Note: the PDK is modified. The flow below ran on ASAP7 with modified .lib files, in which the cells' delays, pin capacitances and power were randomly rescaled. The results are therefore not those of the original ASAP7. The other PDK files (.lef, .gds, wire RC) are unchanged.

File: config.mk
export PLATFORM = asap7
export DESIGN_NAME = guess_game_ctrl
export DESIGN_NICKNAME = d
export VERILOG_FILES = /design/src/rtl/guess_game_pkg.sv /design/src/rtl/guess_game_ctrl_lfsr8.sv /design/src/rtl/guess_game_ctrl.sv
export SDC_FILE = /design/constraint.sdc
export NUM_CORES = 1
export LEC_CHECK = 0
export ABC_CLOCK_PERIOD_IN_PS = 220
export BUFFER_PORTS_ARGS = -buffer_cell BUFx2_ASAP7_75t_R
export CAP_MARGIN = 40
export CORE_UTILIZATION = 52
export CORNER = WC
export DETAILED_ROUTE_END_ITERATION = 7
export PLACE_DENSITY = 0.76
export SLEW_MARGIN = 20
export SYNTH_ARGS = -nofsm -noshare
export SYNTH_HDL_FRONTEND = slang
export SYNTH_HIERARCHICAL = 1
export SYNTH_MINIMUM_KEEP_SIZE = 0
export SYNTH_SLANG_ARGS = --single-unit
export WC_NLDM_LIB_FILES = /design/modified/asap7sc7p5t_AO_RVT_SS_nldm_211120.lib /design/modified/asap7sc7p5t_INVBUF_RVT_SS_nldm_220122.lib /design/modified/asap7sc7p5t_OA_RVT_SS_nldm_211120.lib /design/modified/asap7sc7p5t_SIMPLE_RVT_SS_nldm_211120.lib /design/modified/asap7sc7p5t_SEQ_RVT_SS_nldm_220123.lib
File: constraint.sdc
# times in ps, capacitances in fF
create_clock -name clk -period 220 [get_ports clk]
set_clock_uncertainty 20 [all_clocks]
set_input_delay 22 -clock clk [delete_from_list [all_inputs] [get_ports clk]]
set_output_delay 22 -clock clk [all_outputs]
set_load 1 [all_outputs]
File: src/rtl/guess_game_pkg.sv
// -----------------------------------------------------------------------------
// guess_game_pkg
//   Shared types and helpers for the switch-entry guessing game sequencer.
//   - state_t    : game FSM states
//   - LFSR_TAPS  : feedback tap mask for the 8-bit Fibonacci LFSR
//                  (x^8 + x^6 + x^5 + x^4 + 1 -> bits 7,5,4,3)
//   - lfsr_next(): one shift step of that LFSR
// -----------------------------------------------------------------------------
package guess_game_pkg;

   typedef enum logic [2:0] {
      IDLE  = 3'd0,
      PLAY  = 3'd1,
      CHECK = 3'd2,
      WON   = 3'd3,
      LOST  = 3'd4
   } state_t;

   localparam logic [7:0] LFSR_TAPS = 8'hB8;

   // Shift left, feeding the XOR of the tapped bits into bit 0.
   function automatic logic [7:0] lfsr_next(input logic [7:0] s);
      return {s[6:0], ^(s & LFSR_TAPS)};
   endfunction

endpackage : guess_game_pkg

File: src/rtl/guess_game_ctrl_lfsr8.sv
// -----------------------------------------------------------------------------
// lfsr8
//   Free-running 8-bit Fibonacci LFSR used as the secret source.
//   Ports:
//     clk   in   1  rising-edge clock
//     reset in   1  synchronous, active-high; loads seed
//     seed  in   8  value loaded during reset (must be nonzero)
//     q     out  8  current LFSR state
// -----------------------------------------------------------------------------
module lfsr8
   import guess_game_pkg::*;
(
   input  logic       clk,
   input  logic       reset,
   input  logic [7:0] seed,
   output logic [7:0] q
);

   logic [7:0] lfsr_q;
   logic [7:0] lfsr_d;

   always_comb begin
      lfsr_d = lfsr_next(lfsr_q);
      // A maximal-length sequence from a nonzero state never reaches 0; this
      // guard only matters if the register were ever upset into the lock-up
      // state, and pulls it back into the sequence.
      if (lfsr_d == 8'h00) begin
         lfsr_d = 8'h01;
      end
   end

   // NOTE: sequential state is written with non-blocking assignments only, so
   // every flop samples pre-edge values regardless of process ordering.
   always_ff @(posedge clk) begin
      if (reset) begin
         lfsr_q <= seed;
      end else begin
         lfsr_q <= lfsr_d;
      end
   end

   assign q = lfsr_q;

endmodule : lfsr8

File: src/rtl/guess_game_ctrl.sv
// -----------------------------------------------------------------------------
// guess_game_ctrl
//   Sequencer for the switch-entry guessing game. Draws a secret from an LFSR
//   at each game start, takes one guess per submit press, reports too-high /
//   too-low / win, counts remaining tries and declares a loss at zero tries.
//   Ports:
//     clk        in   1      rising-edge clock
//     reset      in   1      synchronous, active-high; clears all state
//     start      in   1      rising edge starts/restarts a game
//     submit     in   1      rising edge enters the current guess
//     guess      in   WIDTH  player value (unsigned)
//     force_en   in   1      at a start edge, use force_val as the secret
//     force_val  in   WIDTH  forced secret
//     too_high   out  1      last guess > secret
//     too_low    out  1      last guess < secret
//     win        out  1      game won (held until start/reset)
//     lose       out  1      tries exhausted (held until start/reset)
//     tries_left out  TW     remaining guesses, TW = $clog2(MAX_TRIES+1)
//     secret_o   out  WIDTH  secret while win|lose, else 0
// -----------------------------------------------------------------------------
module guess_game_ctrl
   import guess_game_pkg::*;
#(
   parameter int         WIDTH     = 3,
   parameter int         MAX_TRIES = 4,
   parameter logic [7:0] SEED      = 8'hA5
) (
   input  logic                               clk,
   input  logic                               reset,
   input  logic                               start,
   input  logic                               submit,
   input  logic [WIDTH-1:0]                   guess,
   input  logic                               force_en,
   input  logic [WIDTH-1:0]                   force_val,
   output logic                               too_high,
   output logic                               too_low,
   output logic                               win,
   output logic                               lose,
   output logic [$clog2(MAX_TRIES+1)-1:0]     tries_left,
   output logic [WIDTH-1:0]                   secret_o
);

   localparam int            TW         = $clog2(MAX_TRIES + 1);
   localparam logic [TW-1:0] TRIES_INIT = TW'(MAX_TRIES);

   // ---------------------------------------------------------------------------
   // Input sample stage and edge detection.
   // Inputs are captured once (x_s_q) and again (x_q); an edge is x_s_q & ~x_q.
   // A submit first sampled at edge N is therefore acted on at N+1 (CHECK) and
   // its result is registered at N+2. guess/force_* travel with the same stage
   // so the values paired with an edge are the ones present when it was seen.
   // ---------------------------------------------------------------------------
   logic             start_s_q;
   logic             start_q;
   logic             submit_s_q;
   logic             submit_q;
   logic [WIDTH-1:0] guess_s_q;
   logic             force_en_s_q;
   logic [WIDTH-1:0] force_val_s_q;

   logic start_edge;
   logic submit_edge;

   always_ff @(posedge clk) begin
      if (reset) begin
         start_s_q     <= 1'b0;
         start_q       <= 1'b0;
         submit_s_q    <= 1'b0;
         submit_q      <= 1'b0;
         guess_s_q     <= '0;
         force_en_s_q  <= 1'b0;
         force_val_s_q <= '0;
      end else begin
         start_s_q     <= start;
         start_q       <= start_s_q;
         submit_s_q    <= submit;
         submit_q      <= submit_s_q;
         guess_s_q     <= guess;
         force_en_s_q  <= force_en;
         force_val_s_q <= force_val;
      end
   end

   assign start_edge  = start_s_q  & ~start_q;
   assign submit_edge = submit_s_q & ~submit_q;

   // ---------------------------------------------------------------------------
   // Secret source
   // ---------------------------------------------------------------------------
   logic [7:0] lfsr;

   lfsr8 u_lfsr (
      .clk   (clk),
      .reset (reset),
      .seed  (SEED),
      .q     (lfsr)
   );

   // Only the low WIDTH bits form the secret; the rest are deliberately unused.
   generate
      if (WIDTH < 8) begin : g_lfsr_hi
         logic unused_lfsr_hi;
         assign unused_lfsr_hi = ^lfsr[7:WIDTH];
      end
   endgenerate

   // ---------------------------------------------------------------------------
   // Game FSM and registered outputs
   // ---------------------------------------------------------------------------
   state_t           state_q,    state_d;
   logic [WIDTH-1:0] secret_q,   secret_d;
   logic [WIDTH-1:0] guess_q,    guess_d;
   logic [TW-1:0]    tries_q,    tries_d;
   logic             too_high_q, too_high_d;
   logic             too_low_q,  too_low_d;
   logic             win_q,      win_d;
   logic             lose_q,     lose_d;
   logic [WIDTH-1:0] secret_o_q, secret_o_d;

   logic [TW-1:0]    tries_dec;

   // Saturating decrement so tries_left can never wrap.
   assign tries_dec = (tries_q != '0) ? (tries_q - TW'(1)) : '0;

   always_comb begin
      // NOTE: every signal assigned here gets a default first; a path that
      // leaves one unassigned would infer a latch.
      state_d    = state_q;
      secret_d   = secret_q;
      guess_d    = guess_q;
      tries_d    = tries_q;
      too_high_d = too_high_q;
      too_low_d  = too_low_q;
      win_d      = win_q;
      lose_d     = lose_q;
      secret_o_d = secret_o_q;

      if (start_edge) begin
         // Start wins over everything, including a pending CHECK and a
         // simultaneous submit edge.
         state_d    = PLAY;
         secret_d   = force_en_s_q ? force_val_s_q : lfsr[WIDTH-1:0];
         tries_d    = TRIES_INIT;
         too_high_d = 1'b0;
         too_low_d  = 1'b0;
         win_d      = 1'b0;
         lose_d     = 1'b0;
         secret_o_d = '0;
      end else begin
         unique case (state_q)
            PLAY: begin
               if (submit_edge) begin
                  state_d = CHECK;
                  guess_d = guess_s_q;
               end
            end

            CHECK: begin
               if (guess_q == secret_q) begin
                  state_d    = WON;
                  win_d      = 1'b1;
                  too_high_d = 1'b0;
                  too_low_d  = 1'b0;
                  secret_o_d = secret_q;
               end else begin
                  tries_d    = tries_dec;
                  too_high_d = (guess_q > secret_q);
                  too_low_d  = (guess_q < secret_q);
                  if (tries_dec == '0) begin
                     state_d    = LOST;
                     lose_d     = 1'b1;
                     secret_o_d = secret_q;
                  end else begin
                     state_d = PLAY;
                  end
               end
            end

            IDLE, WON, LOST: begin
               // Submits are ignored; only a start edge leaves these states.
            end

            default: begin
               state_d = IDLE;
            end
         endcase
      end
   end

   always_ff @(posedge clk) begin
      if (reset) begin
         state_q    <= IDLE;
         secret_q   <= '0;
         guess_q    <= '0;
         tries_q    <= '0;
         too_high_q <= 1'b0;
         too_low_q  <= 1'b0;
         win_q      <= 1'b0;
         lose_q     <= 1'b0;
         secret_o_q <= '0;
      end else begin
         state_q    <= state_d;
         secret_q   <= secret_d;
         guess_q    <= guess_d;
         tries_q    <= tries_d;
         too_high_q <= too_high_d;
         too_low_q  <= too_low_d;
         win_q      <= win_d;
         lose_q     <= lose_d;
         secret_o_q <= secret_o_d;
      end
   end

   assign too_high   = too_high_q;
   assign too_low    = too_low_q;
   assign win        = win_q;
   assign lose       = lose_q;
   assign tries_left = tries_q;
   assign secret_o   = secret_o_q;

endmodule : guess_game_ctrl

File: asap7_excerpts/config.mk
# Some lines of asap7/config.mk
# A value set with ?= is a default, which the design's own settings replace.
export DONT_USE_CELLS          = *x1p*_ASAP7* *xp*_ASAP7*
export DONT_USE_CELLS          += SDF* ICG*
export MIN_ROUTING_LAYER       ?= M2
export MIN_CLK_ROUTING_LAYER   ?= M4
export MAX_ROUTING_LAYER       ?= M7
File: asap7_excerpts/tech.lef
# Some lines of asap7/lef/asap7_tech_1x_201209.lef
LAYER M1
  TYPE ROUTING ;
  DIRECTION VERTICAL ;
  PITCH 0.036 ;
  WIDTH 0.018 ;
END M1
LAYER M2
  TYPE ROUTING ;
  DIRECTION HORIZONTAL ;
  WIDTH 0.018 ;
  PITCH 0.045 0.036 ;
END M2
LAYER M3
  TYPE ROUTING ;
  DIRECTION VERTICAL ;
  PITCH 0.036 ;
  WIDTH 0.018 ;
END M3
LAYER M4
  TYPE ROUTING ;
  DIRECTION HORIZONTAL ;
  PITCH 0.048 ;
  WIDTH 0.024 ;
END M4
LAYER M5
  TYPE ROUTING ;
  DIRECTION VERTICAL ;
  PITCH 0.048 ;
  WIDTH 0.024 ;
END M5
LAYER M6
  TYPE ROUTING ;
  DIRECTION HORIZONTAL ;
  PITCH 0.064 ;
  WIDTH 0.032 ;
END M6
LAYER M7
  TYPE ROUTING ;
  DIRECTION VERTICAL ;
  PITCH 0.064 ;
  WIDTH 0.032 ;
  TYPE ROUTING ;
  DIRECTION VERTICAL ;
END M7
# Some lines of asap7/lef/asap7sc7p5t_28_R_1x_220121a.lef
SITE asap7sc7p5t
  CLASS CORE ;
  SIZE 0.054 BY 0.270 ;
END asap7sc7p5t
File: asap7_excerpts/setRC.tcl
# Some lines of asap7/setRC.tcl
# Resistance in kohm and capacitance in fF, per um of wire. Final timing uses extracted values instead.
set_layer_rc -layer M2 -resistance 4.62311E-02 -capacitance 1.84542E-01
set_layer_rc -layer M3 -resistance 3.63251E-02 -capacitance 1.53955E-01
set_layer_rc -layer M4 -resistance 2.03083E-02 -capacitance 1.89434E-01
set_layer_rc -layer M5 -resistance 1.93005E-02 -capacitance 1.71593E-01
set_layer_rc -layer M6 -resistance 1.18619E-02 -capacitance 1.76146E-01
set_layer_rc -layer M7 -resistance 1.25311E-02 -capacitance 1.47030E-01
set_wire_rc -signal -resistance 3.23151E-02 -capacitance 1.73323E-01
set_wire_rc -clock -resistance 5.13971E-02 -capacitance 1.44549E-01
File: asap7_excerpts/modified/cells.lib
/* Modified .lib (not the original ASAP7 values) */
/* Excerpt of the modified library that the flow read. It holds, for a selection of cell families,
   the type with the most total area after synthesis of the first run. It also covers part of the
   worst setup path after layout of the first run. Delay tables are given for some arcs of that
   path, cut to the rows and columns near its slews and loads. The other tables are samples, cut to
   their first index points. Units and nominal conditions, the same in each file, are given once.
   Other cells, attributes and tables are omitted. */
/* /design/modified/asap7sc7p5t_AO_RVT_SS_nldm_211120.lib (modified) */
library (asap7sc7p5t_AO_RVT_SS_nldm_211120) {
  delay_model : table_lookup;
  capacitive_load_unit (1,ff);
  leakage_power_unit : "1pW";
  time_unit : "1ps";
  voltage_unit : "1V";
  nom_voltage : 0.63;
  lu_table_template (delay_template_7x7_x1) {
    variable_1 : input_net_transition;
    variable_2 : total_output_net_capacitance;
  }
  cell (AO21x1_ASAP7_75t_R) {
    area : 0.08748;
    leakage_power () {
      value : 3270.92;
    }
    pin (Y) {
      direction : output;
      function : "(A1 * A2) + (B)";
      timing () {
        related_pin : "A1";
        timing_sense : positive_unate;
        timing_type : combinational;
        cell_rise (delay_template_7x7_x1) {
          index_1 ("5, 10, 20");
          index_2 ("0.72, 1.44");
          values ( \
            "23.0586, 27.9653", \
            "24.2386, 29.1482", \
            "26.5208, 31.3984" \
          );
        }
      }
    }
    pin (A1) {
      direction : input;
      capacitance : 0.658568;
    }
    pin (A2) {
      direction : input;
      capacitance : 0.676163;
    }
    pin (B) {
      direction : input;
      capacitance : 0.6773;
    }
  }
}
/* /design/modified/asap7sc7p5t_INVBUF_RVT_SS_nldm_220122.lib (modified) */
library (asap7sc7p5t_INVBUF_RVT_SS_nldm_211120) {
  lu_table_template (delay_template_7x7_x1) {
    variable_1 : input_net_transition;
    variable_2 : total_output_net_capacitance;
  }
  power_lut_template (power_template_7x7_x1) {
    variable_1 : input_transition_time;
    variable_2 : total_output_net_capacitance;
  }
  cell (BUFx2_ASAP7_75t_R) {
    area : 0.0729;
    leakage_power () {
      value : 3187.17;
    }
    pin (Y) {
      direction : output;
      function : "A";
    }
    pin (A) {
      direction : input;
      capacitance : 0.430525;
    }
  }
  cell (BUFx3_ASAP7_75t_R) {
    area : 0.08748;
    pin (Y) {
      direction : output;
      function : "A";
      timing () {
        related_pin : "A";
        timing_sense : positive_unate;
        timing_type : combinational;
        cell_rise (delay_template_7x7_x1) {
          index_1 ("20, 40, 80");
          index_2 ("1.44, 2.88");
          values ( \
            "18.7287, 21.3052", \
            "23.3555, 25.9617", \
            "30.0498, 32.7634" \
          );
        }
      }
    }
    pin (A) {
      direction : input;
      capacitance : 0.499551;
    }
  }
  cell (INVx1_ASAP7_75t_R) {
    area : 0.04374;
    leakage_power () {
      value : 1265.81;
    }
    pin (Y) {
      direction : output;
      function : "!A";
      timing () {
        related_pin : "A";
        timing_sense : negative_unate;
        timing_type : combinational;
        cell_rise (delay_template_7x7_x1) {
          index_1 ("5, 10");
          index_2 ("0.72, 1.44, 2.88");
          values ( \
            "7.35266, 10.8212, 17.6702", \
            "8.66207, 12.1546, 19.0114" \
          );
        }
      }
      internal_power () {
        related_pin : "A";
        rise_power (power_template_7x7_x1) {
          index_1 ("5, 10");
          index_2 ("0.72, 1.44");
          values ( \
            "0.0738264, 0.074966", \
            "0.071716, 0.0733404" \
          );
        }
      }
    }
    pin (A) {
      direction : input;
      capacitance : 0.497739;
    }
  }
}
/* /design/modified/asap7sc7p5t_OA_RVT_SS_nldm_211120.lib (modified) */
library (asap7sc7p5t_OA_RVT_SS_nldm_211120) {
  lu_table_template (delay_template_7x7_x1) {
    variable_1 : input_net_transition;
    variable_2 : total_output_net_capacitance;
  }
  cell (OA211x2_ASAP7_75t_R) {
    area : 0.11664;
    leakage_power () {
      value : 2738.56;
    }
    pin (Y) {
      direction : output;
      function : "(A1 * B * C) + (A2 * B * C)";
      timing () {
        related_pin : "A2";
        timing_sense : positive_unate;
        timing_type : combinational;
        cell_fall (delay_template_7x7_x1) {
          index_1 ("10, 20");
          index_2 ("1.44, 2.88");
          values ( \
            "36.5047, 40.9692", \
            "38.2905, 42.7444" \
          );
        }
      }
    }
    pin (A1) {
      direction : input;
      capacitance : 0.429892;
    }
    pin (A2) {
      direction : input;
      capacitance : 0.457333;
    }
    pin (B) {
      direction : input;
      capacitance : 0.346695;
    }
    pin (C) {
      direction : input;
      capacitance : 0.356398;
    }
  }
}
/* /design/modified/asap7sc7p5t_SIMPLE_RVT_SS_nldm_211120.lib (modified) */
library (asap7sc7p5t_SIMPLE_RVT_SS_nldm_211120) {
  lu_table_template (delay_template_7x7_x1) {
    variable_1 : input_net_transition;
    variable_2 : total_output_net_capacitance;
  }
  power_lut_template (power_template_7x7_x1) {
    variable_1 : input_transition_time;
    variable_2 : total_output_net_capacitance;
  }
  cell (AND2x2_ASAP7_75t_R) {
    area : 0.08748;
    leakage_power () {
      value : 3184.43;
    }
    pin (Y) {
      direction : output;
      function : "(A * B)";
      internal_power () {
        related_pin : "B";
        rise_power (power_template_7x7_x1) {
          index_1 ("5, 10");
          index_2 ("1.44, 2.88");
          values ( \
            "0.112467, 0.117367", \
            "0.111091, 0.115667" \
          );
        }
      }
    }
    pin (A) {
      direction : input;
      capacitance : 0.55042;
    }
    pin (B) {
      direction : input;
      capacitance : 0.603177;
    }
  }
  cell (AND5x1_ASAP7_75t_R) {
    area : 0.11664;
    pin (Y) {
      direction : output;
      function : "(A * B * C * D * E)";
      timing () {
        related_pin : "C";
        timing_sense : positive_unate;
        timing_type : combinational;
        cell_rise (delay_template_7x7_x1) {
          index_1 ("5, 10, 20");
          index_2 ("5.76, 11.52");
          values ( \
            "67.9528, 96.637", \
            "68.923, 97.625", \
            "70.5763, 99.2826" \
          );
        }
      }
    }
    pin (A) {
      direction : input;
      capacitance : 0.59166;
    }
    pin (B) {
      direction : input;
      capacitance : 0.532696;
    }
    pin (C) {
      direction : input;
      capacitance : 0.531067;
    }
    pin (D) {
      direction : input;
      capacitance : 0.530713;
    }
    pin (E) {
      direction : input;
      capacitance : 0.577478;
    }
  }
  cell (NAND2x1_ASAP7_75t_R) {
    area : 0.08748;
    leakage_power () {
      value : 1305.47;
    }
    pin (Y) {
      direction : output;
      function : "(!A) + (!B)";
      timing () {
        related_pin : "B";
        timing_sense : negative_unate;
        timing_type : combinational;
        cell_fall (delay_template_7x7_x1) {
          index_1 ("10, 20");
          index_2 ("1.44, 2.88, 5.76");
          values ( \
            "11.1326, 16.217, 26.3419", \
            "13.857, 18.9382, 29.0614" \
          );
        }
      }
    }
    pin (A) {
      direction : input;
      capacitance : 1.08213;
    }
    pin (B) {
      direction : input;
      capacitance : 1.0816;
    }
  }
  cell (NOR2x1_ASAP7_75t_R) {
    area : 0.08748;
    leakage_power () {
      value : 2434.55;
    }
    pin (Y) {
      direction : output;
      function : "(!A * !B)";
      timing () {
        related_pin : "A";
        timing_sense : negative_unate;
        timing_type : combinational;
        cell_rise (delay_template_7x7_x1) {
          index_1 ("5, 10");
          index_2 ("0.72, 1.44");
          values ( \
            "10.8769, 14.5039", \
            "12.1499, 15.8039" \
          );
        }
      }
    }
    pin (A) {
      direction : input;
      capacitance : 0.82738;
    }
    pin (B) {
      direction : input;
      capacitance : 0.840976;
    }
  }
  cell (OR3x1_ASAP7_75t_R) {
    area : 0.08748;
    leakage_power () {
      value : 1754.54;
    }
    pin (Y) {
      direction : output;
      function : "(A) + (B) + (C)";
      timing () {
        related_pin : "A";
        timing_sense : positive_unate;
        timing_type : combinational;
        cell_rise (delay_template_7x7_x1) {
          index_1 ("5, 10, 20");
          index_2 ("0.72, 1.44");
          values ( \
            "15.4006, 19.3022", \
            "16.7968, 20.7175", \
            "19.5811, 23.481" \
          );
        }
      }
    }
    pin (A) {
      direction : input;
      capacitance : 0.505245;
    }
    pin (B) {
      direction : input;
      capacitance : 0.470031;
    }
    pin (C) {
      direction : input;
      capacitance : 0.47051;
    }
  }
  cell (TIEHIx1_ASAP7_75t_R) {
    area : 0.04374;
    leakage_power () {
      value : 1.39936;
    }
    pin (H) {
      direction : output;
      function : "1";
    }
  }
  cell (XOR2x2_ASAP7_75t_R) {
    area : 0.16038;
    leakage_power () {
      value : 6747.64;
    }
    pin (Y) {
      direction : output;
      function : "(A * !B) + (!A * B)";
      timing () {
        related_pin : "A";
        timing_sense : positive_unate;
        timing_type : combinational;
        when : "!B";
        cell_rise (delay_template_7x7_x1) {
          index_1 ("5, 10, 20");
          index_2 ("1.44, 2.88, 5.76");
          values ( \
            "18.79, 22.2631, 28.2471", \
            "19.6186, 23.0842, 29.064", \
            "21.0458, 24.5113, 30.4815" \
          );
        }
      }
    }
    pin (A) {
      direction : input;
      capacitance : 1.08449;
    }
    pin (B) {
      direction : input;
      capacitance : 1.15348;
    }
  }
}
/* /design/modified/asap7sc7p5t_SEQ_RVT_SS_nldm_220123.lib (modified) */
library (asap7sc7p5t_SEQ_RVT_SS_nldm_220123) {
  lu_table_template (delay_template_7x7) {
    variable_1 : input_net_transition;
    variable_2 : total_output_net_capacitance;
  }
  power_lut_template (passive_power_template_7x1) {
    variable_1 : input_transition_time;
  }
  cell (DFFHQNx1_ASAP7_75t_R) {
    area : 0.2916;
    leakage_power () {
      value : 3998.26;
    }
    pin (QN) {
      direction : output;
      function : "IQN";
      timing () {
        related_pin : "CLK";
        timing_sense : non_unate;
        timing_type : rising_edge;
        cell_rise (delay_template_7x7) {
          index_1 ("10, 20, 40, 80");
          index_2 ("1.44, 2.88, 5.76");
          values ( \
            "47.7853, 55.4212, 68.2968", \
            "50.0272, 57.6603, 70.541", \
            "54.1741, 61.807, 74.6853", \
            "60.4936, 68.1285, 81.008" \
          );
        }
      }
    }
    pin (CLK) {
      direction : input;
      capacitance : 0.379642;
      internal_power () {
        when : "(!D * !QN)";
        fall_power (passive_power_template_7x1) {
          index_1 ("5, 10, 20");
          values ( \
            "0.288833, 0.287487, 0.284865" \
          );
        }
      }
    }
    pin (D) {
      direction : input;
      capacitance : 0.446017;
    }
    ff (IQN,IQNN) {
      clocked_on : "CLK";
      next_state : "!D";
    }
  }
}
# results with the modified .lib
**The excerpt's cells in the synthesized netlist of the first run**

Cells by type:

| cell | count | area (µm²) |
|---|---|---|
| DFFHQNx1 | 38 | 11.081 |
| INVx1 | 31 | 1.356 |
| AND2x2 | 15 | 1.312 |
| OA211x2 | 11 | 1.283 |
| AO21x1 | 14 | 1.225 |
| NAND2x1 | 9 | 0.787 |
| BUFx2 | 10 | 0.729 |
| NOR2x1 | 8 | 0.700 |
| XOR2x2 | 4 | 0.642 |
| OR3x1 | 5 | 0.437 |
| BUFx3 | 3 | 0.262 |
| AND5x1 | 1 | 0.117 |
| TIEHIx1 | 1 | 0.044 |
| other types (19) | 41 | 4.899 |
| all cells | 191 | 24.873 |

**Slew, load and delay along the final worst setup path of the first run**

Loads are pin plus wire capacitance. Wire resistance can move a delay away from a plain table lookup.

- Path kind: register to register
- Launch clock arrival: 48.6 ps

Arc by arc:

| cell | timing arc | edges | wire delay to the input (ps) | input slew (ps) | fanout | output load (fF) | cell delay (ps) |
|---|---|---|---|---|---|---|---|
| DFFHQNx1 | CLK to QN | rise to rise | 0.0 | 31.9 | 3 | 2.54 | 58.2 |
| BUFx3 | A to Y | rise to rise | 0.3 | 33.5 | 2 | 1.36 | 21.7 |
| AND5x1 | C to Y | rise to rise | 0.1 | 9.5 | 4 | 2.76 | 53.8 |
| BUFx3 | A to Y | rise to rise | 0.2 | 40.5 | 2 | 1.84 | 24.1 |
| NAND2x1 | B to Y | rise to fall | 0.2 | 11.2 | 3 | 1.61 | 12.0 |
| OA211x2 | A2 to Y | fall to fall | 0.1 | 16.3 | 1 | 0.62 | 35.1 |

- Arrival: 254.4 ps
- Required time: 245.1 ps
- Setup slack: -9.3 ps

# results with the modified .lib
==> out/summary.txt, run 1 <==
status: finished, violations left
failing checks: negative setup slack
Filler cells: 233
vias in the first global route: 1664
Die Wd: 8.89 um
cts bufs inserted: 5
first-pass GRT wire length: 686 um
Max Fclk: 4360 MHz
via/cell ratio: 5.51
CTS clk-pin slew, worst paths: 32 ps
Max-slew headroom: 68.1%
Worst-Margin Slew: 102 ps
Hold WS: 8.27 ps
crit-path leading delay family: simple AND/OR/NAND/NOR gates
Initial Util: 53.4%
M2 Routed Length: 147 um
Worst Path Max Fanout: 4
max-cap viol count: 0
die height: 8.89 um
Worst EP arrival: 254 ps
Hold Vio Cnt, Final: 0
Core Rows: 25
Crit Path Class: flop to flop
I/O pin total: 21
period utilization: 104%
RD Place Congestion: 0.515
die area: 79.0 um^2
Final Util: 67.7%
via count: 1675
RSZ-0062 raised after global routing: true
post-layout min period: 229 ps
CTS max path bufs: 2
Worst path max stage delay: 58 ps
IO buf count: 20
Crit. End Element: flop
worst setup margin: -9.27 ps
Global Route Usage Sum: 6.83%
Worst path slowest cell: DFFHQNx1
area grow syn2layout: 26.9%
Final setup viols: 10
DR iter-0 viols: 30
ratio of cells with drive above 1 in the final layout: 50.0%
worst path required time: 245 ps
Detail Placement HPWL: 313 um
M4 wire length: 35 um
most used cell, CP: BUFx3
WL final: 394 um
Yosys warning count: 33
WP buf/inv: 2
Antenna diodes: 0
Post-route DRC: 0
CTS tree: built
CP cell instances: BUFx3 -> AND5x1 -> BUFx3 -> NAND2x1 -> OA211x2
core area: 46.3 um^2
synthesized instance count: 187
GRT overflow: 0
root buf cell: BUFx2
final slew viol count: 0
worst vdd ir: 2.85 mV
largest net degree at the start of global routing: 16
Post-Syn Area: 24.7 um^2
synthesized area per cell: 0.132 um^2
H-Tree Depth: 2
clock sink count: 38
pwr dens: 8270 mW/mm^2
worst hold path type: primary input to flop
drt pass-1 iters: 4
M3 WL post-DR: 202 um
later-pin clock latency in the skew report: 49 ps
DR WL/cell: 1.30 um
startpoint types: flop
Routed Antenna Nets: 0
nets: 264
Lkg Pwr: 625 nW
[power breakdown]
part           switching (mW)  leakage (nW)  internal, mW  total [mW]
Sequential            0.00746           134         0.109       0.117
Clock                  0.0439          19.9        0.0421      0.0861
Combinational          0.0253           471        0.0308      0.0566
[stage by stage]
stage	setup WS [ps]	cell area, um^2	total power [mW]	std cells	setup TNS, ps
floorplan	-18.9	25.0	0.159	193	-138
global placement	-4.13	28.7	0.170	271	-20.0
detailed placement	-10.1	28.7	0.172	271	-49.4
CTS	-6.44	31.2	0.261	302	-50.9
global route	-13.2	31.3	0.268	304	-118
finish	-9.27	31.3	0.259	304	-69.3
[cells in the final DEF, fill, tap and decap left out, types with 5 or more instances in the layout]
cell type,n
AND2x2,15
AND4x1,5
NOR2x1,8
OA211x2,11
OA21x2,11
BUFx2,46
DFFHQNx1,38
AO21x1,14
OR3x1,5
NAND2x1,9
BUFx3,25
INVx1,26
[path summary, 6_finish.rpt]
check	endpoint	slack (ps)	from	cells past startpoint
setup reg to reg	guess_q[1]	-9	state_q[2]	5
hold reg to reg	start_q	28	start_s_q	1
hold / removal	force_en_s_q	8	force_en	4
setup / recovery	guess_q[1]	-9	state_q[2]	5
[tightest hold or removal path, stage by stage]
cell    delay (ps)
BUFx2           16
BUFx2           17
BUFx2           17
AND2x2          20
[routing by layer]
layer	GRT usage, %	part of all wire [%]
M2	13.2	37
M7	0	0
M5	1.66	2.0
M3	14.7	51
M6	0	0
M4	3.49	8.9
[sequential cells by signal, indices dropped and copies added, names as in the netlist, 3 cells and up]
name	flops
state_q	3
secret_o	3
guess_q	3
u_lfsr/q	8
secret_q	3
guess_s_q	3
tries_left	3
force_val_s_q	3
[layout make-up]
type                            count  area [um^2]  share of cell area [%]
Multi-Input combinational cell    102         10.7                    34.3
Tie cell                            8        0.350                    1.12
Sequential cell                    38         11.1                    35.3
Timing Repair Buffer               67         5.39                    17.2
Clock buffer                        8        0.758                    2.42
Tap cell                           50         1.46                    4.65
Inverter                           31         1.56                    4.98
[repair_timing]
item,4_1_cts,5_1_grt
pin swaps,10,4
setup buffers,3,2
endpoints found under the setup margin,8,12
hold endpoints to repair,10,0
hold buffers,20,0
resized for setup,1,1
Power figures use the tool's default switching activity.
==> inputs of run 2 (changes only) <==
--- a/config.mk
+++ b/config.mk
@@ -11,7 +11,9 @@
 export CORE_UTILIZATION = 52
 export CORNER = WC
 export DETAILED_ROUTE_END_ITERATION = 7
+export GPL_TIMING_DRIVEN = 0
 export PLACE_DENSITY = 0.76
+export RECOVER_POWER = 100
 export SLEW_MARGIN = 20
 export SYNTH_ARGS = -nofsm -noshare
 export SYNTH_HDL_FRONTEND = slang
# results with the modified .lib
==> run 2 against run 1 <==
The run still ends with negative setup slack unresolved. Clock power is essentially flat. Setup slack lost 0.53 ps. Via count increased by 0.48%. Highest routed layer unchanged.
==> out/summary.txt, run 2 (synthesis results as in run 1) <==
Hold WS: 7.26 ps (-1.01 ps)
Final setup viols: 6 (-4)
Crit. End Element: flop
final instance count without filler cells: 306 (+0.66%)
P_int: 183 uW (+0.56%)
hold_sp: force_val[0]
Global Route Usage Sum: 6.80% (-0.024 points)
core area: 46.3 um^2 (unchanged)
crit-path leading delay family: compound AO/OA/AOI/OAI gates
DR iter-0 viols: 34 (+13%)
CTS tree: built
via/cell ratio: 5.50 (-0.18%)
Worst EP arrival: 245 ps (-9 ps)
Detail Placement HPWL: 254 um (-19%)
final slew viol count: 0 (unchanged)
cts bufs inserted: 5 (unchanged)
ratio of cells with drive above 1 in the final layout: 51.2% (+1.2 points)
Initial Util: 53.4% (unchanged)
die area: 79.0 um^2 (unchanged)
WL final: 390 um (-1.0%)
H-Tree Depth: 2 (unchanged)
Routed Antenna Nets: 0 (unchanged)
post-layout min period: 230 ps (+0.528 ps)
Crit Path Class: flop to flop
register share of total power: 44.5% (-0.5 points)
Final Util: 69.2% (+1.4 points)
hold path depth: 4 (unchanged)
GRT overflow: 0 (unchanged)
failing checks: negative setup slack
number of flip-flops under the largest register name: 8 (unchanged)
Worst path slowest cell: DFFHQNx1
placed cells: 262 (-3.3%)
worst flop-to-flop path endpoint: tries_left[1]
nets: 266 (+0.76%)
die height: 8.89 um (unchanged)
pwr dens: 8150 mW/mm^2 (-1.5%)
Antenna diodes: 0 (unchanged)
area grow syn2layout: 29.6%
drt pass-1 iters: 2 (-2)
via count: 1683 (+0.48%)
pre-CTS setup slack: -30.6 ps (-20.5 ps)
Die Wd: 8.89 um (unchanged)
setup tns final: -33.5 ps (+35.7 ps)
worst setup margin: -9.80 ps (-0.528 ps)
I/O pin total: 21 (unchanged)
Net Sw Frac: 29.6% (about the same)
startpoint types: flop
Post-route DRC: 0 (unchanged)
worst vdd ir: 2.20 mV (-23%)
DR WL/cell: 1.27 um (-1.7%)
worst path required time: 235 ps (-10 ps)
later-pin clock latency in the skew report: 49 ps (about the same)
vias in the first global route: 1652 (-0.72%)
Hold Vio Cnt, Final: 0 (unchanged)
Lkg Pwr: 632 nW (+1.2%)
WP buf/inv: 0 (-2)
Max Fclk: 4350 MHz (-0.23%)
CP cell instances: XOR2x2 -> OR3x1 -> AO21x1 -> AOI21x1
root buf cell: BUFx2
commonest non-fill, non-tap cells in the layout: BUFx2, DFFHQNx1, INVx1
Critical R2R Launch: secret_q[2]
Hold Path Sink: force_val_s_q[0]
commonest non-fill, non-tap cell in the layout: BUFx2
Core Rows: 25 (unchanged)
Worst-Margin Slew: 57.1 ps (-44.9 ps)
P_sw: 77.2 uW (+0.62%)
RD Place Congestion: 0.503 (-2.3%)
first-pass GRT wire length: 674 um (-1.7%)
largest net degree at the start of global routing: 12 (-4)
CTS max path bufs: 2 (unchanged)
worst hold path type: primary input to flop
Max-slew headroom: 82.2% (+14 points)
combinational fraction of design power: 22.6% (+0.8 points)
clock share of power: 32.9% (-0.3 points)
status: finished, violations left
Worst path max stage delay: 56 ps (-2 ps)
Worst Path Max Fanout: 5 (+1)
max-cap viol count: 0 (unchanged)
RSZ-0062 raised after global routing: true
IO buf count: 19 (-5.0%)
Filler cells: 237 (+1.7%)
CTS clk-pin slew, worst paths: 32 ps (about the same)
flop2flop setup slack: -10 ps (about the same)
reg2reg path depth: 4 (-1)
period utilization: 104% (+0.24 points)
clock sink count: 38 (unchanged)
run 2: cell count changes in the layout (fill, tap and decap cells not counted), sizes merged:
cell  change
BUF       +2
run 2: area by class of cell:
type	instances	area [um^2]	area share (%)
multi-input cells	102	11.2	35.1
well taps	50	1.46	4.55
tie cells	8	0.350	1.09
flip-flops and latches	38	11.1	34.6
repair buffers	61	4.83	15.1
inverters	31	1.55	4.83
clock buffers	8	0.758	2.37
plain buffers	8	0.773	2.41
run 2: worst max path at each step:
stage	slack, ps	depth (start not counted)	endpoint	startpoint
2_1_floorplan	-19	5	secret_o[0]	state_q[2]
3_3_place_gp	-28	5	secret_o[0]	state_q[2]
3_5_place_dp	-31	5	guess_q[0]	state_q[0]
4_1_cts	-6	4	tries_left[1]	secret_q[0]
5_1_grt	-13	4	tries_left[1]	state_q[0]
6_report	-10	4	tries_left[1]	secret_q[2]
run 2: worst register-to-register path: cells and delay by family (launching register included):
kind                      cells  stage delay, ps
AOI/OAI and AO/OA             2              57
DFF                           1              56
and+or+nand+nor               1              52
xor gates and xnor gates      1              32
run 2: routing by layer:
layer | wire length [um] | up-vias | share of wire (%) | global-route usage [%]
M1 | - | 734 | - | -
M2 | 154 | 882 | 39 | 12.9
M3 | 194 | 53 | 50 | 14.7
M4 | 29 | 14 | 7.4 | 2.64
M5 | 12 | 0 | 3.1 | 2.71
M6 | 0 | 0 | 0 | 0
M7 | 0 | - | 0 | 0
run 2: repair_timing:
| item | 4_1_cts | 5_1_grt |
|---|---|---|
| setup buffers | 19 | 1 |
| gates resized for setup | 7 | 0 |
| hold buffers | 22 | 0 |
| pin swaps | 19 | 9 |
| endpoints found under the setup margin | 17 | 13 |
| hold endpoints to repair | 20 | 0 |
run 2: power groups by stage:
| stage | logic [mW] | registers (mW) | clock network [mW] |
|---|---|---|---|
| finish | 0.0590 | 0.116 | 0.0858 |
| global route | 0.0618 | 0.116 | 0.0916 |
| CTS | 0.0587 | 0.116 | 0.0873 |
| detailed placement | 0.0459 | 0.120 | 0 |
| global placement | 0.0455 | 0.120 | 0 |
| floorplan | 0.0399 | 0.119 | 0 |
run 2: stage by stage:
| stage | area [um^2] | power, mW |
|---|---|---|
| after floorplan | 25.0 | 0.159 |
| after global placement | 27.8 | 0.166 |
| after detailed placement | 27.8 | 0.166 |
| after CTS | 32.0 | 0.262 |
| after global routing | 32.0 | 0.270 |
| final | 32.0 | 0.261 |
==> inputs of run 3 (changes only) <==
--- a/config.mk
+++ b/config.mk
@@ -8,11 +8,10 @@
 export ABC_CLOCK_PERIOD_IN_PS = 220
 export BUFFER_PORTS_ARGS = -buffer_cell BUFx2_ASAP7_75t_R
 export CAP_MARGIN = 40
-export CORE_UTILIZATION = 52
+export CORE_UTILIZATION = 36
 export CORNER = WC
 export DETAILED_ROUTE_END_ITERATION = 7
 export GPL_TIMING_DRIVEN = 0
-export PLACE_DENSITY = 0.76
 export RECOVER_POWER = 100
 export SLEW_MARGIN = 20
 export SYNTH_ARGS = -nofsm -noshare
==> constraint.sdc (replaced) <==
# times in ps, capacitances in fF
create_clock -name clk -period 220 [get_ports clk]
set_clock_uncertainty 20 [all_clocks]
set_input_delay 22 -clock clk [delete_from_list [all_inputs] [get_ports clk]]
set_output_delay 22 -clock clk [all_outputs]
set_load 2 [all_outputs]
# results with the modified .lib
==> run 3 against run 2 <==
The run still ends with negative setup slack unresolved. Maximum frequency grew 0.42%. Count of clock-buffer cells in the layout shrank 3. Via count shrank 2.0%. Critical endpoint unchanged. Largest power group unchanged.
==> out/summary.txt, run 3 (synthesis results as in run 1) <==
Net Sw Frac: 33.6% (+4.0 points)
Crit Path Class: flop to flop
failing checks: negative setup slack
startpoint types: flop
RSZ-0062 raised after global routing: true
I/O pin total: 21 (unchanged)
Multi-input gate area: 11.2 um^2 (unchanged)
combinational fraction of design power: 24.1% (+1.5 points)
M3 WL post-DR: 171 um (-12%)
Global Route Usage Sum: 4.64% (-2.2 points)
cell area after layout: 32.0 um^2 (about the same)
area grow syn2layout: 29.7% (about the same)
status: finished, violations left
Detail Placement HPWL: 260 um (+2.4%)
largest net degree at the start of global routing: 14 (+2)
WL final: 371 um (-4.9%)
clock sink count: 38 (unchanged)
P_sw: 82.7 uW (+7.1%)
number of flip-flops under the largest register name: 8 (unchanged)
later-pin clock latency in the skew report: 50 ps (about the same)
pre-CTS setup slack: -30.3 ps (+0.232 ps)
Post-route DRC: 0 (unchanged)
Max Fclk: 4370 MHz (+0.42%)
root buf cell: BUFx2
Hold WS: 7.10 ps (-0.156 ps)
Core Rows: 30 (+20%)
final slew viol count: 0 (unchanged)
Worst-Margin Slew: 95.5 ps (+38.5 ps)
clock share of power: 29.0% (-3.9 points)
Hold Vio Cnt, Final: 0 (unchanged)
M4 wire length: 21 um (-28%)
CTS max path bufs: 2 (unchanged)
Worst EP arrival: 249 ps (+4 ps)
worst setup margin: -8.83 ps (+0.969 ps)
P_int: 163 uW (-11%)
worst path required time: 241 ps (+5 ps)
die area: 106 um^2 (+34%)
commonest non-fill, non-tap cells in the layout: BUFx2, DFFHQNx1, INVx1
Worst Path Max Fanout: 7 (+2)
via count: 1650 (-2.0%)
Initial Util: 37.1% (-16 points)
Routed Antenna Nets: 0 (unchanged)
total power of the final layout: 246 uW (-5.6%)
die height: 10.3 um (+16%)
reg2reg path depth: 4 (unchanged)
drt pass-1 iters: 2 (unchanged)
IO buf count: 19 (unchanged)
DR WL/cell: 1.17 um (-8.5%)
Lkg Pwr: 612 nW (-3.2%)
register share of total power: 46.9% (+2.4 points)
post-layout min period: 229 ps (-0.969 ps)
Antenna diodes: 0 (unchanged)
max-cap viol count: 0 (unchanged)
DP Area: 28.1 um^2 (+1.0%)
register area: 11.1 um^2 (unchanged)
Die Wd: 10.3 um (+16%)
first-pass GRT wire length: 638 um (-5.3%)
pwr dens: 7690 mW/mm^2 (-5.6%)
M2 Routed Length: 166 um (+7.8%)
core area: 66.5 um^2 (+44%)
Max-slew headroom: 70.2% (-12 points)
ratio of cells with drive above 1 in the final layout: 51.2% (about the same)
hold path depth: 4 (unchanged)
cts bufs inserted: 5 (unchanged)
Final setup viols: 13 (+7)
RD Place Congestion: 0.526 (+4.6%)
H-Tree Depth: 2 (unchanged)
Filler cells: 347 (+46%)
DR iter-0 viols: 30 (-12%)
Crit. End Element: flop
Final Util: 48.2% (-21 points)
worst vdd ir: 2.24 mV (+1.8%)
worst hold path type: primary input to flop
period utilization: 104% (-0.44 points)
GRT overflow: 0 (unchanged)
vias in the first global route: 1520 (-8.0%)
CTS tree: built
CTS clk-pin slew, worst paths: 37 ps (+5 ps)
commonest non-fill, non-tap cell in the layout: BUFx2
nets: 268 (+0.75%)
via/cell ratio: 5.19 (-5.7%)
[run 3: cell types whose count changed in the layout (fill, tap and decap cells not counted), sizes merged]
cell	previous run	this run
INV	31	34
BUF	77	76
[run 3: area by class of cell]
cell class | count | share of cell area (%)
clock buffers | 5 | 1.14
tie cells | 8 | 1.09
repair buffers | 63 | 15.7
inverters | 31 | 4.37
plain buffers | 8 | 1.82
clock inverters | 3 | 0.774
multi-input cells | 102 | 35.0
flip-flops and latches | 38 | 34.6
well taps | 60 | 5.46
[run 3: layer usage]
metal | vias up | GRT usage, % | share of wire (%)
M7 | - | 0 | 0
M2 | 853 | 10.7 | 45
M5 | 0 | 1.99 | 3.0
M4 | 8 | 1.83 | 5.7
M6 | 0 | 0 | 0
M1 | 736 | - | -
M3 | 53 | 8.33 | 46
[run 3: critical path, cell delays in order, from the launching register on]
cell,delay (ps)
DFFHQNx1,58
INVx2,11
OR3x2,55
OR5x1,57
AOI21x1,17
[run 3: power by group through the flow]
| stage | registers (mW) | logic (mW) | clock network [mW] |
|---|---|---|---|
| final | 0.116 | 0.0593 | 0.0714 |
| after floorplan | 0.119 | 0.0402 | 0 |
| after global routing | 0.116 | 0.0627 | 0.0788 |
| after detailed placement | 0.120 | 0.0464 | 0 |
| after global placement | 0.120 | 0.0462 | 0 |
| after CTS | 0.116 | 0.0581 | 0.0733 |
[run 3: worst paths after layout]
kind	startpoint	to	slack, ps
max	state_q[2]	tries_left[1]	-9
min	guess[2]	guess_s_q[2]	7
max reg2reg	state_q[2]	tries_left[1]	-9
min reg2reg	submit_s_q	submit_q	27
[run 3: what timing repair did]
action / 4_1_cts / 5_1_grt
pin swaps: 20 / 13
hold buffers: 21 / 5
setup buffers: 15 / 3
resized for setup: 5 / 2
endpoints found under the setup margin: 17 / 13
endpoints found under the hold margin: 21 / 5
[run 3: through the flow]
| step | cells | TNS, ps |
|---|---|---|
| global route | 318 | -124 |
| CTS | 310 | -57.9 |
| detailed placement | 272 | -302 |
| global placement | 272 | -289 |
| finish | 318 | -55.9 |
| floorplan | 193 | -138 |
